## src/rtl/mac_acc_fp25_if.sv

```systemverilog
// Sample-in / frame-sum-out port bundle for the fp(2,5) accumulator stage.
//
// Both ports use valid/ready: a transfer happens on a rising clk edge where
// valid and ready are both 1. The sender holds its payload stable while valid
// is 1 and ready is 0. Ready may depend combinationally on the other side.
interface mac_acc_fp25_if #(
    parameter int IN_W  = 18,
    parameter int ACC_W = 26,
    parameter int CNT_W = 9
);
    logic                    in_valid;
    logic                    in_ready;
    logic signed [IN_W-1:0]  in_data;
    logic                    in_last;
    logic [CNT_W-1:0]        cfg_len;
    logic                    out_valid;
    logic                    out_ready;
    logic signed [ACC_W-1:0] out_data;
    logic [CNT_W-1:0]        out_cnt;
    logic                    out_sat;

    modport master (
        output in_valid, in_data, in_last, cfg_len, out_ready,
        input  in_ready, out_valid, out_data, out_cnt, out_sat
    );

    modport slave (
        input  in_valid, in_data, in_last, cfg_len, out_ready,
        output in_ready, out_valid, out_data, out_cnt, out_sat
    );
endinterface

```

## src/rtl/mac_acc_fp25.sv

```systemverilog
// Frame accumulator: sums signed product-sum samples into a saturating
// ACC_W-bit total; a frame closes on in_last or after cfg_len samples and the
// sum is presented one cycle later on the valid/ready output port.
module mac_acc_fp25 #(
    parameter int IN_W  = 18,
    parameter int ACC_W = 26,
    parameter int CNT_W = 9
) (
    input  logic              clk,
    input  logic              rst,
    mac_acc_fp25_if.slave     bus,
    output logic              dbg_state
);
    typedef enum logic {
        S_IDLE = 1'b0,
        S_ACC  = 1'b1
    } state_t;

    localparam logic signed [ACC_W-1:0] ACC_MAX = {1'b0, {(ACC_W-1){1'b1}}};
    localparam logic signed [ACC_W-1:0] ACC_MIN = {1'b1, {(ACC_W-1){1'b0}}};
    localparam logic [CNT_W-1:0]        CNT_MAX = '1;
    localparam logic [CNT_W-1:0]        CNT_ONE = CNT_W'(1);

    state_t                  state_q, state_d;
    logic signed [ACC_W-1:0] acc_q;
    logic [CNT_W-1:0]        cnt_q;
    logic [CNT_W-1:0]        len_q;
    logic                    sat_q;

    logic                    out_valid_q;
    logic signed [ACC_W-1:0] out_data_q;
    logic [CNT_W-1:0]        out_cnt_q;
    logic                    out_sat_q;

    logic                    in_ready_c;
    logic                    accept;
    logic                    idle;
    logic signed [ACC_W-1:0] acc_base;
    logic signed [ACC_W:0]   sum_wide;
    logic                    ovf_pos, ovf_neg;
    logic signed [ACC_W-1:0] sum_clamped;
    logic                    sat_now;
    logic                    sat_run;
    logic [CNT_W-1:0]        cnt_next;
    logic [CNT_W-1:0]        len_eff;
    logic                    frame_end;

    assign idle   = (state_q == S_IDLE);
    assign accept = bus.in_valid && in_ready_c;

    // Datapath: one extra guard bit makes the add exact, then clamp to ACC_W.
    always_comb begin
        acc_base    = idle ? '0 : acc_q;
        sum_wide    = {acc_base[ACC_W-1], acc_base}
                    + {{(ACC_W+1-IN_W){bus.in_data[IN_W-1]}}, bus.in_data};
        ovf_pos     = !sum_wide[ACC_W] &&  sum_wide[ACC_W-1];
        ovf_neg     =  sum_wide[ACC_W] && !sum_wide[ACC_W-1];
        sat_now     = ovf_pos || ovf_neg;
        sum_clamped = ovf_pos ? ACC_MAX :
                      ovf_neg ? ACC_MIN : sum_wide[ACC_W-1:0];
        sat_run     = (idle ? 1'b0 : sat_q) || sat_now;
        // Counter sticks at all-ones so runaway frames report the cap.
        cnt_next    = idle ? CNT_ONE :
                      (cnt_q == CNT_MAX) ? CNT_MAX : cnt_q + CNT_ONE;
        // The first sample of a frame compares against the live cfg_len,
        // which is the value being latched into len_q on that edge.
        len_eff     = idle ? bus.cfg_len : len_q;
        frame_end   = bus.in_last || ((len_eff != '0) && (cnt_next == len_eff));
    end

    // State register.
    always_ff @(posedge clk) begin
        if (rst) state_q <= S_IDLE;
        else     state_q <= state_d;
    end

    // Next state: an accepted sample either closes the frame or keeps it open.
    always_comb begin
        state_d = state_q;
        if (accept) state_d = frame_end ? S_IDLE : S_ACC;
    end

    // Outputs: input is blocked only while a finished frame is stalled.
    always_comb begin
        in_ready_c = !out_valid_q || bus.out_ready;
        dbg_state  = state_q;
    end

    // Accumulator, counter, sticky saturation and the output holding register.
    always_ff @(posedge clk) begin
        if (rst) begin
            acc_q       <= '0;
            cnt_q       <= '0;
            len_q       <= '0;
            sat_q       <= 1'b0;
            out_valid_q <= 1'b0;
            out_data_q  <= '0;
            out_cnt_q   <= '0;
            out_sat_q   <= 1'b0;
        end else begin
            if (out_valid_q && bus.out_ready) out_valid_q <= 1'b0;
            if (accept) begin
                if (idle) len_q <= bus.cfg_len;
                if (frame_end) begin
                    out_valid_q <= 1'b1;
                    out_data_q  <= sum_clamped;
                    out_cnt_q   <= cnt_next;
                    out_sat_q   <= sat_run;
                    acc_q       <= '0;
                    cnt_q       <= '0;
                    sat_q       <= 1'b0;
                end else begin
                    acc_q <= sum_clamped;
                    cnt_q <= cnt_next;
                    sat_q <= sat_run;
                end
            end
        end
    end

    assign bus.in_ready  = in_ready_c;
    assign bus.out_valid = out_valid_q;
    assign bus.out_data  = out_data_q;
    assign bus.out_cnt   = out_cnt_q;
    assign bus.out_sat   = out_sat_q;
endmodule

```

## src/flat_wrapper.sv

```systemverilog
// flat-port wrapper written by rule: the top's interface ports become plain ports
module mac_acc_fp25_flat 
#(
    parameter int IN_W  = 18,
    parameter int ACC_W = 26,
    parameter int CNT_W = 9
)
  (clk, rst, dbg_state, bus_in_valid, bus_in_data, bus_in_last, bus_cfg_len, bus_out_ready, bus_in_ready, bus_out_valid, bus_out_data, bus_out_cnt, bus_out_sat);
  mac_acc_fp25_if #(.IN_W(IN_W), .ACC_W(ACC_W), .CNT_W(CNT_W)) bus_i ();
  input  logic clk;
  input  logic rst;
  output logic dbg_state;
  input wire logic [$bits(bus_i.in_valid)-1:0] bus_in_valid;
  input wire logic [$bits(bus_i.in_data)-1:0] bus_in_data;
  input wire logic [$bits(bus_i.in_last)-1:0] bus_in_last;
  input wire logic [$bits(bus_i.cfg_len)-1:0] bus_cfg_len;
  input wire logic [$bits(bus_i.out_ready)-1:0] bus_out_ready;
  output wire logic [$bits(bus_i.in_ready)-1:0] bus_in_ready;
  output wire logic [$bits(bus_i.out_valid)-1:0] bus_out_valid;
  output wire logic [$bits(bus_i.out_data)-1:0] bus_out_data;
  output wire logic [$bits(bus_i.out_cnt)-1:0] bus_out_cnt;
  output wire logic [$bits(bus_i.out_sat)-1:0] bus_out_sat;
  assign bus_i.in_valid = bus_in_valid;
  assign bus_i.in_data = bus_in_data;
  assign bus_i.in_last = bus_in_last;
  assign bus_i.cfg_len = bus_cfg_len;
  assign bus_i.out_ready = bus_out_ready;
  assign bus_in_ready = bus_i.in_ready;
  assign bus_out_valid = bus_i.out_valid;
  assign bus_out_data = bus_i.out_data;
  assign bus_out_cnt = bus_i.out_cnt;
  assign bus_out_sat = bus_i.out_sat;
  mac_acc_fp25 #(.IN_W(IN_W), .ACC_W(ACC_W), .CNT_W(CNT_W)) u_core (.clk(clk), .rst(rst), .bus(bus_i), .dbg_state(dbg_state));
endmodule
```

## config.mk

```make
export PLATFORM = ihp-sg13g2
export DESIGN_NAME = mac_acc_fp25_flat
export DESIGN_NICKNAME = d
export VERILOG_FILES = /design/src/rtl/mac_acc_fp25_if.sv /design/src/rtl/mac_acc_fp25.sv /design/src/flat_wrapper.sv
export SDC_FILE = /design/constraint.sdc
export NUM_CORES = 1
export LEC_CHECK = 0
export BUFFER_PORTS_ARGS = -buffer_cell sg13g2_buf_4
export CELL_PAD_IN_SITES_DETAIL_PLACEMENT = 1
export CELL_PAD_IN_SITES_GLOBAL_PLACEMENT = 1
export CORE_ASPECT_RATIO = 0.7
export CORE_MARGIN = 25
export CORE_UTILIZATION = 40
export CTS_CLUSTER_SIZE = 8
export DETAILED_ROUTE_END_ITERATION = 10
export PLACE_DENSITY = 0.79
export SYNTH_ARGS = -nofsm -noshare
export SYNTH_HDL_FRONTEND = slang
export SYNTH_SLANG_ARGS = --single-unit
```

## constraint.sdc

```tcl
create_clock -name clk -period 2.38 [get_ports clk]
set_input_delay 0.238 -clock clk [delete_from_list [all_inputs] [get_ports clk]]
set_output_delay 0.238 -clock clk [all_outputs]
set_load 0.01 [all_outputs]
```

; ---- Yosys cells after proc, flatten, opt, wreduce, memory -nomap -nowiden
; Index checks and enable logic that the tools add are counted.
[totals]
reg_bits = 83
in_bits = 32
output_inout_bits = 39
wordCells = 41
[classes]
add_sub_neg = 2
eq_ne = 2
n_mux = 14
n_reduce_logical = 14
[op_table]
columns = cell, count
row1 = $mux W26, 4
row2 = $mux W9, 4
row3 = $add A26 B18 Y27, 1
row4 = $add A9 B1 Y9 const B, 1
row5 = $eq A9 B9 Y1, 1
row6 = $eq A9 B9 Y1 const B, 1
row7 = $reduce_bool A9 Y1, 1
row8 = $mux W1, 6
row9 = $logic_and A1 B1 Y1, 5
row10 = $logic_or A1 B1 Y1, 4
row11 = $logic_not A1 Y1, 3
row12 = $reduce_and A2 Y1, 1

; ---- Longest topological paths before layout
; Gate-level depths: netlist (run 1).
[logic_depth]
word_depth = 8
mapped_depth = 17
depth_no_buf = 11

; ---- Least setup slack after synthesis (run 1)
; Ideal clock, no wire load.
[synth_timing]
path_kind = input port to flip-flop
startpoint = input bus_in_data[5]
endpoint = register u_core.acc_q[24]
setup_ns = 0.128
arrival_ns = 1.828
required_ns = 2.252
path_slack_ns = 0.423
cell_stages = 15
n_path_buf = 4
path_cell_list = buf_4 -> inv_1 -> a221oi_1 -> nand3_1 -> buf_2 -> and4_1 -> a221oi_1 -> a22oi_1 -> buf_4 -> and4_1 -> buf_4 -> nor4_2 -> mux2_1 -> and4_1 -> o21ai_1
[synth_between]
elab_chain_cells = 6
elab_cells_between_ends = 8
classes_between = add/sub: 1 / mux: 3 / reduce/logical: 4
[synth_rtl]
columns = element, line
row1 = start: declaration, flat_wrapper.sv:14  ; input wire logic [$bits(bus_i.in_data)-1:0] bus_in_data;
row2 = $add A26 B18 Y27 (*), mac_acc_fp25.sv:55  ; + {{(ACC_W+1-IN_W){bus.in_data[IN_W-1]}}, bus.in_data};
row3 = $logic_not A1 Y1, mac_acc_fp25.sv:57  ; ovf_neg = sum_wide[ACC_W] && !sum_wide[ACC_W-1];
row4 = $logic_and A1 B1 Y1, mac_acc_fp25.sv:57
row5 = $mux W26, mac_acc_fp25.sv:60  ; ovf_neg ? ACC_MIN : sum_wide[ACC_W-1:0];
row6 = $mux W26 (*), mac_acc_fp25.sv:59  ; sum_clamped = ovf_pos ? ACC_MAX :
row7 = $mux W26 (*), mac_acc_fp25.sv:104  ; if (frame_end) begin
row8 = end signal: assignment, mac_acc_fp25.sv:113  ; acc_q <= sum_clamped;
row9 = end: declaration, mac_acc_fp25.sv:25  ; logic signed [ACC_W-1:0] acc_q;
; Every way passes the cells marked *; elsewhere a longest branch is shown, timed or not.
; A chain may end at the register's enable or synchronous reset.

; ---- Final worst setup path (run 1)
[layout_timing]
startpoint = register u_core.cnt_q[0]
endpoint = register u_core.out_data_q[23], in the netlist u_core.bus.out_data[23]
[layout_between]
elab_chain_cells = 7
elab_cells_between_ends = 8
classes_between = add/sub: 1 / eq/ne: 2 / mux: 2 / reduce/logical: 3
[layout_rtl]
columns = element, line
row1 = start: declaration, mac_acc_fp25.sv:26  ; logic [CNT_W-1:0] cnt_q;
row2 = start signal: assignment, mac_acc_fp25.sv:114  ; cnt_q <= cnt_next;
row3 = $add A9 B1 Y9 or $eq A9 B9 Y1 (tied branches), mac_acc_fp25.sv:64  ; (cnt_q == CNT_MAX) ? CNT_MAX : cnt_q + CNT_ONE;
row4 = $mux W9 (*), mac_acc_fp25.sv:64
row5 = $mux W9 (*), mac_acc_fp25.sv:63  ; cnt_next = idle ? CNT_ONE :
row6 = $eq A9 B9 Y1 (*), mac_acc_fp25.sv:68  ; frame_end = bus.in_last || ((len_eff != '0) && (cnt_next == len_eff));
row7 = $logic_and A1 B1 Y1 (*), mac_acc_fp25.sv:68
row8 = $logic_or A1 B1 Y1 (*), mac_acc_fp25.sv:68
row9 = $reduce_and A2 Y1 (no line) (*), --
row10 = end signal: assignment, mac_acc_fp25.sv:106  ; out_data_q <= sum_clamped;
row11 = end: declaration, mac_acc_fp25.sv:31  ; logic signed [ACC_W-1:0] out_data_q;
; Marked as above.

==> flow_summary.yaml, run 1 <==
timing:
  final_max_slew_viol_count: 0
  setup_viol: 0
  fin_hold_ws_ns: 0.0981
  fin_setup_tns_ns: 0
  setup_ws_ns: 0.115
  drv_fanout: 1
  timing.final.crit_share: 0.952
  hold_viol_final: 0
  max_freq_ghz: 0.442
  rsz0062_at_grt: "yes"
  fin_crit_ns: 2.26
  fin_worst_skew_ns: 0.0113
  slew_headroom: 0.868
  tightest_slew_ns: 0.332
status:
  violations: "max-fanout violations"
  outcome: "complete, but fails checks"
synth:
  synthCells: 853
  yosysWarnings: 1
  yosysTopAreaCellShare: 0.357
  synth-simple-area-share: 0.281
  synth_comb_area_leader: "simple AND/OR/NAND/NOR gates"
  synthTopCellsByArea: "dfrbpq_1 (36%), nand2_1 (7.2%), a21oi_1 (7.0%)"
  synth-compound-area-share: 0.214
  synth_cell_type_count: 37
  netlist_area_sq_mm: 0.0114
  synth_top_area_cell: "dfrbpq_1"
  synth_xor_area_frac: 0.0497
  ys_ff_latch: 83
  synthMuxAreaShare: 0.00638
  syn_area_per_cell_sq_um: 13.3
  yosysSeqAreaShare: 0.357
die:
  row_count: 36
  io-pin-count: 71
  taps: 0
  die_h_um: 191
  die_area_sq_mm: 0.0481
  die_w_um: 252
  core_sq_mm: 0.0274
  initial_core_util: 0.416
placement:
  io_buffer_count: 70
  pre_cts_slack_ns: 0.0313
  hpwl_mm: 24.5
  gp_congestion: 0.489
finish:
  fillerInstances: 1996
  syn_to_final_growth_pct: 22.3
  drive_gt1_frac: 0.129
  nets: 1079
  diodes: 0
setup_path:
  crit_required_ns: 2.54
  critical_path.cell_chain: "and4_1 > nand3_1 > buf_4 > a21o_1 > xor2_1 > nand3_1 > a221oi_1 > a21o_1 > nor2b_2 > buf_1 > buf_2 > o21ai_1 > a21oi_1"
  startpoint_type: "register"
  critPathSlowestCell: "dfrbpq_1"
  cp.arrival_ns: 2.43
  cp-end-kind: "register"
  crit_type: "register to register"
  critPathMaxFanout: 7
  cpPeakStageDelay_ns: 0.27
detailed_routing:
  drt-initial-drc-count: 385
  route.detailed.drc: 0
  drt_pass1_iterations: 5
  routed_via_density: 6.19
  routed-via-count: 6554
  antenna_left: 0
  routed_wl_mm: 30.3
  wire_per_inst_um: 28.6
global_routing:
  grt_first_pass_wirelength_mm: 47.0
  grt_pass1_vias: 6807
  grt_overflow: 0
  grt_max_degree: 17
  globalRouteTotalUtil: 0.0838
  antenna_found_initial: 0
clock_tree:
  clk_pin_slew_ns: 0.03
  cts_tree: "done"
  htree_levels: 4
  cts_sinks: 83
  cts_buffer_depth: 2
  root_buffer: "buf_8"
  clkLatencyLatePin_ns: 0.30
  cts-buffers-inserted: 17
power:
  finalPower_mw: 3.95
  power_density_mw_per_mm2: 283
  ir_drop_uv: 7580
  p_leak_nw: 805
hold_path:
  hold_class: "input pin to register"
run:
  cap_violations: 0
-- where the power goes --
part           internal [mW]  total [mW]  switching (mW)
Sequential              1.97        2.00          0.0371
Clock                   1.02        1.51           0.489
Combinational          0.177       0.430           0.253
-- synth_stat cells --
master / number
a21o_1: 14
a21oi_1: 88
a21oi_2: 7
a221oi_1: 28
a22oi_1: 22
and2_1: 25
and3_1: 4
and4_1: 9
buf_1: 47
buf_2: 28
buf_4: 12
buf_8: 4
dfrbpq_1: 83
inv_1: 30
inv_2: 1
mux2_1: 4
nand2_1: 113
nand2_2: 1
nand2b_1: 18
nand2b_2: 1
nand3_1: 31
nand3b_1: 5
nand4_1: 6
nor2_1: 63
nor2_2: 1
nor2b_1: 8
nor2b_2: 1
nor3_1: 48
nor4_1: 6
nor4_2: 3
o21ai_1: 79
or2_1: 14
or3_1: 6
or4_1: 3
tiehi: 1
xnor2_1: 33
xor2_1: 6
-- timing repair --
action	4_1_cts	5_1_grt
resized for setup	0	16
hold buffers	0	0
pin swaps	1	17
setup buffers	1	10
endpoints found under the setup margin	1	59
hold endpoints to repair	0	0
-- layout by cell type, fill, tap and decap left out, types with 4 or more instances in the layout --
cell,count
and2_1,25
or2_1,14
a221oi_1,28
nor2b_1,7
nand2b_1,18
xnor2_1,33
a21oi_1,87
a22oi_1,22
nor2_1,62
xor2_1,6
nand3b_1,5
a21o_1,14
nand2_1,113
buf_16,16
and4_1,8
nor3_1,46
inv_1,42
or3_1,6
buf_1,90
mux2_1,4
o21ai_1,79
buf_2,15
nand3_1,31
a21oi_2,8
tiehi,83
buf_4,77
nand4_1,6
nor4_1,6
dfrbpq_1,80
-- per-layer routing --
layer | vias to the layer above | track usage | routed length [um]
Metal1 | 3330 | - | -
Metal2 | 3057 | 0.188 | 14600
Metal3 | 153 | 0.150 | 15000
Metal5 | - | 0 | 88
Metal4 | 14 | 0 | 659
-- final timing paths --
check / startpoint / slack [ns] / cells past startpoint / end
worst max-delay path: u_core.cnt_q[0]$_SDFFE_PP0P_ / 0.12 / 13 / u_core.bus.out_data[23]$_SDFFE_PP0P_
worst min-delay path: rst / 0.1 / 2 / u_core.cnt_q[7]$_SDFFE_PP0P_
worst max register to register: u_core.cnt_q[0]$_SDFFE_PP0P_ / 0.12 / 13 / u_core.bus.out_data[23]$_SDFFE_PP0P_
worst min register to register: u_core.sat_q$_SDFFE_PP0P_ / 0.29 / 2 / u_core.sat_q$_SDFFE_PP0P_
-- layout make-up --
class / instances / area (sq um) / share of cell area
multi-input cells: 647 / 6300 / 0.453
clock inverters: 13 / 70.8 / 0.00508
clock buffers: 17 / 749 / 0.0538
flip-flops and latches: 83 / 4070 / 0.292
tie cells: 83 / 602 / 0.0433
inverters: 31 / 172 / 0.0124
repair buffers: 184 / 1950 / 0.140
-- cells by family after synthesis --
kind of cell              count (synthesis)
DFF                                      83
and+or+nand+nor                         366
xor gates and xnor gates                 39
AOI/OAI and AO/OA                       238
muxes                                     4
other                                     1
buffers and inverters                   122
-- critical path: cells and delay by family, from the launching register on --
family	cells	cell delay [ns]
DFF	1	0.27
AOI/OAI and AO/OA	5	0.67
and+or+nand+nor	4	0.67
buffers and inverters	3	0.43
xor gates and xnor gates	1	0.10
-- state kept, by name (all words and copies together) (netlist names) --
| name | count |
|---|---|
| u_core.bus.out_cnt | 9 |
| u_core.acc_q | 26 |
| u_core.dbg_state | 1 |
| u_core.len_q | 9 |
| u_core.bus.out_data | 26 |
| u_core.sat_q | 1 |
| u_core.bus.out_sat | 1 |
| u_core.bus.out_valid | 1 |
| u_core.cnt_q | 9 |
-- metrics by stage --
| step | cell area, sq um | instances | util |
|---|---|---|---|
| 6_report | 13900 | 1058 | 0.509 |
| 5_1_grt | 13900 | 1058 | 0.509 |
| 4_1_cts | 13800 | 1048 | 0.503 |
| 3_5_place_dp | 13000 | 1017 | 0.473 |
| 3_3_place_gp | 13000 | 1017 | 0.473 |
| 2_1_floorplan | 12000 | 935 | - |
No activity file was read; power rests on OpenSTA's default activity.
==> run 2, diff against run 1 <==
--- a/config.mk
+++ b/config.mk
@@ -11,6 +11,7 @@
 export CORE_ASPECT_RATIO = 0.7
 export CORE_MARGIN = 25
 export CORE_UTILIZATION = 40
+export CTS_BUF_LIST = sg13g2_buf_4 sg13g2_buf_8
 export CTS_CLUSTER_SIZE = 8
 export DETAILED_ROUTE_END_ITERATION = 10
 export PLACE_DENSITY = 0.79
==> run 2 against run 1 <==
Against the previous run:
- the run still ends with max-fanout violations unresolved
- die area unchanged
- count of clock-buffer cells in the layout is the same
- via count down 1.3%
- routed wire length decreased by 1.2%
- total power fell by 14%
- hold slack better by 0.061 ns
- combinational power barely moved
- register-to-register slack about the same
- worst setup slack improved by 0.014 ns
- sequential power hardly changed
- flip-flop and latch count did not move
- global-route usage down 0.11 points
- largest cell class unchanged
- largest power group unchanged
==> flow_summary.yaml, run 2 (synthesized netlist as in run 1, its figures left out) <==
timing:
  hold_viol_final: 0
  tightest_slew_ns: 0.324
  timing.final.crit_share: 0.946
  fin_hold_ws_ns: 0.159
  final_max_slew_viol_count: 0
  max_freq_ghz: 0.444
  setup_viol: 0
  fin_crit_ns: 2.25
  slew_headroom: 0.871
  setup_ws_ns: 0.129
  fin_worst_skew_ns: 0.00574
  fin_setup_tns_ns: 0
  drv_fanout: 1
finish:
  nets: 1076
  final_cell_mix: "nand2_1 (113), a21oi_1 (87), buf_1 (84), tiehi (83), dfrbpq_1 (82)"
  drive_gt1_frac: 0.130
  fin_cells: 1055
  finish.utilization: 0.495
  final_area_sq_mm: 0.0135
  syn_to_final_growth_pct: 19.0
  regArea_sq_mm: 0.00407
  diodes: 0
  multi_input_area_sq_mm: 0.00629
  final_common_cell: "nand2_1"
  fillerInstances: 2031
detailed_routing:
  routed_via_density: 6.13
  route.detailed.drc: 0
  antenna_left: 0
  wire_per_inst_um: 28.3
  drt_pass1_iterations: 5
  drt-initial-drc-count: 359
  routed_wl_mm: 29.9
  routed-via-count: 6468
global_routing:
  grt_first_pass_wirelength_mm: 46.3
  grt_max_degree: 17
  globalRouteTotalUtil: 0.0827
  grt_overflow: 0
  grt_pass1_vias: 6800
  antenna_found_initial: 0
die:
  io-pin-count: 71
  die_w_um: 252
  core_sq_mm: 0.0274
  row_count: 36
  taps: 0
  die_area_sq_mm: 0.0481
  die_h_um: 191
  initial_core_util: 0.416
placement:
  io_buffer_count: 70
  pre_cts_slack_ns: 0.0313
  hpwl_mm: 24.5
  postPlaceCellArea_sq_mm: 0.0130
  gp_congestion: 0.489
  dp.cells: 1017
setup_path:
  cp-end-kind: "register"
  endpoint: "u_core.bus.out_data[23]$_SDFFE_PP0P_"
  cpPeakStageDelay_ns: 0.27
  rr_endpoint: "u_core.bus.out_data[23]$_SDFFE_PP0P_"
  r2r_start: "u_core.cnt_q[0]$_SDFFE_PP0P_"
  crit_buf_inv: 3
  critPathSlowestCell: "dfrbpq_1"
  cp.arrival_ns: 2.35
  startpoint: "u_core.cnt_q[0]$_SDFFE_PP0P_"
  r2r_setup_slack_ns: 0.13
  startpoint_type: "register"
  crit_required_ns: 2.48
  critPathMaxFanout: 7
  cp_top_family: "compound AO/OA/AOI/OAI gates"
  path_depth: 13
  critical_path.cell_chain: "and4_1 > nand3_1 > buf_4 > a21o_1 > xor2_1 > nand3_1 > a221oi_1 > a21o_1 > nor2b_2 > buf_1 > buf_2 > o21ai_1 > a21oi_1"
  crit_type: "register to register"
  reg2reg_depth: 13
run:
  cap_violations: 0
status:
  violations: "max-fanout violations"
  outcome: "complete, but fails checks"
power:
  power_density_mw_per_mm2: 249
  ir_drop_uv: 4770
  p_leak_nw: 817
  finalPower_mw: 3.37
clock_tree:
  clk_pin_slew_ns: 0.03
  holdBufCountCts: 0
  cts-buffers-inserted: 17
  cts_sinks: 83
  root_buffer: "buf_8"
  clkLatencyLatePin_ns: 0.23
  cts_buffer_depth: 2
  htree_levels: 4
  cts_tree: "done"
hold_path:
  hold_depth: 2
  hold_class: "input pin to register"
run 2: worst min-delay path by stage:
stage                                    from                            to
finish                                    rst  u_core.cnt_q[7]$_SDFFE_PP0P_
global route                              rst  u_core.cnt_q[7]$_SDFFE_PP0P_
CTS                                       rst  u_core.cnt_q[7]$_SDFFE_PP0P_
detailed placement  u_core.sat_q$_SDFFE_PP0P_     u_core.sat_q$_SDFFE_PP0P_
global placement    u_core.sat_q$_SDFFE_PP0P_     u_core.sat_q$_SDFFE_PP0P_
floorplan           u_core.sat_q$_SDFFE_PP0P_     u_core.sat_q$_SDFFE_PP0P_
run 2: layer usage:
metal | track usage | routed length (um)
Metal2 | 0.183 | 14300
Metal3 | 0.150 | 14900
Metal4 | 0 | 644
Metal5 | 0 | 69
run 2: power breakdown:
part | switching (mW) | internal, mW | total (mW)
Clock | 0.407 | 0.537 | 0.944
Sequential | 0.0372 | 1.96 | 2.00
Combinational | 0.251 | 0.177 | 0.428
run 2: what timing repair did:
action	4_1_cts	5_1_grt
setup buffers	0	8
resized for setup	0	15
endpoints found under the hold margin	0	0
setup endpoints to repair	0	57
run 2: final cells by class:
cell class,count,share of cell area
timing repair buffer,181,0.143
clock buffer,17,0.0296
sequential,83,0.300
clock inverter,13,0.00522
inverter,31,0.0127
tie,83,0.0445
multi-input combinational,647,0.465
run 2: worst register-to-register path, stage delays in order (launching register included):
cell,delay (ns)
dfrbpq_1,0.27
and4_1,0.26
nand3_1,0.12
buf_4,0.11
a21o_1,0.15
xor2_1,0.10
nand3_1,0.10
a221oi_1,0.17
a21o_1,0.19
nor2b_2,0.19
buf_1,0.18
buf_2,0.14
o21ai_1,0.07
a21oi_1,0.09
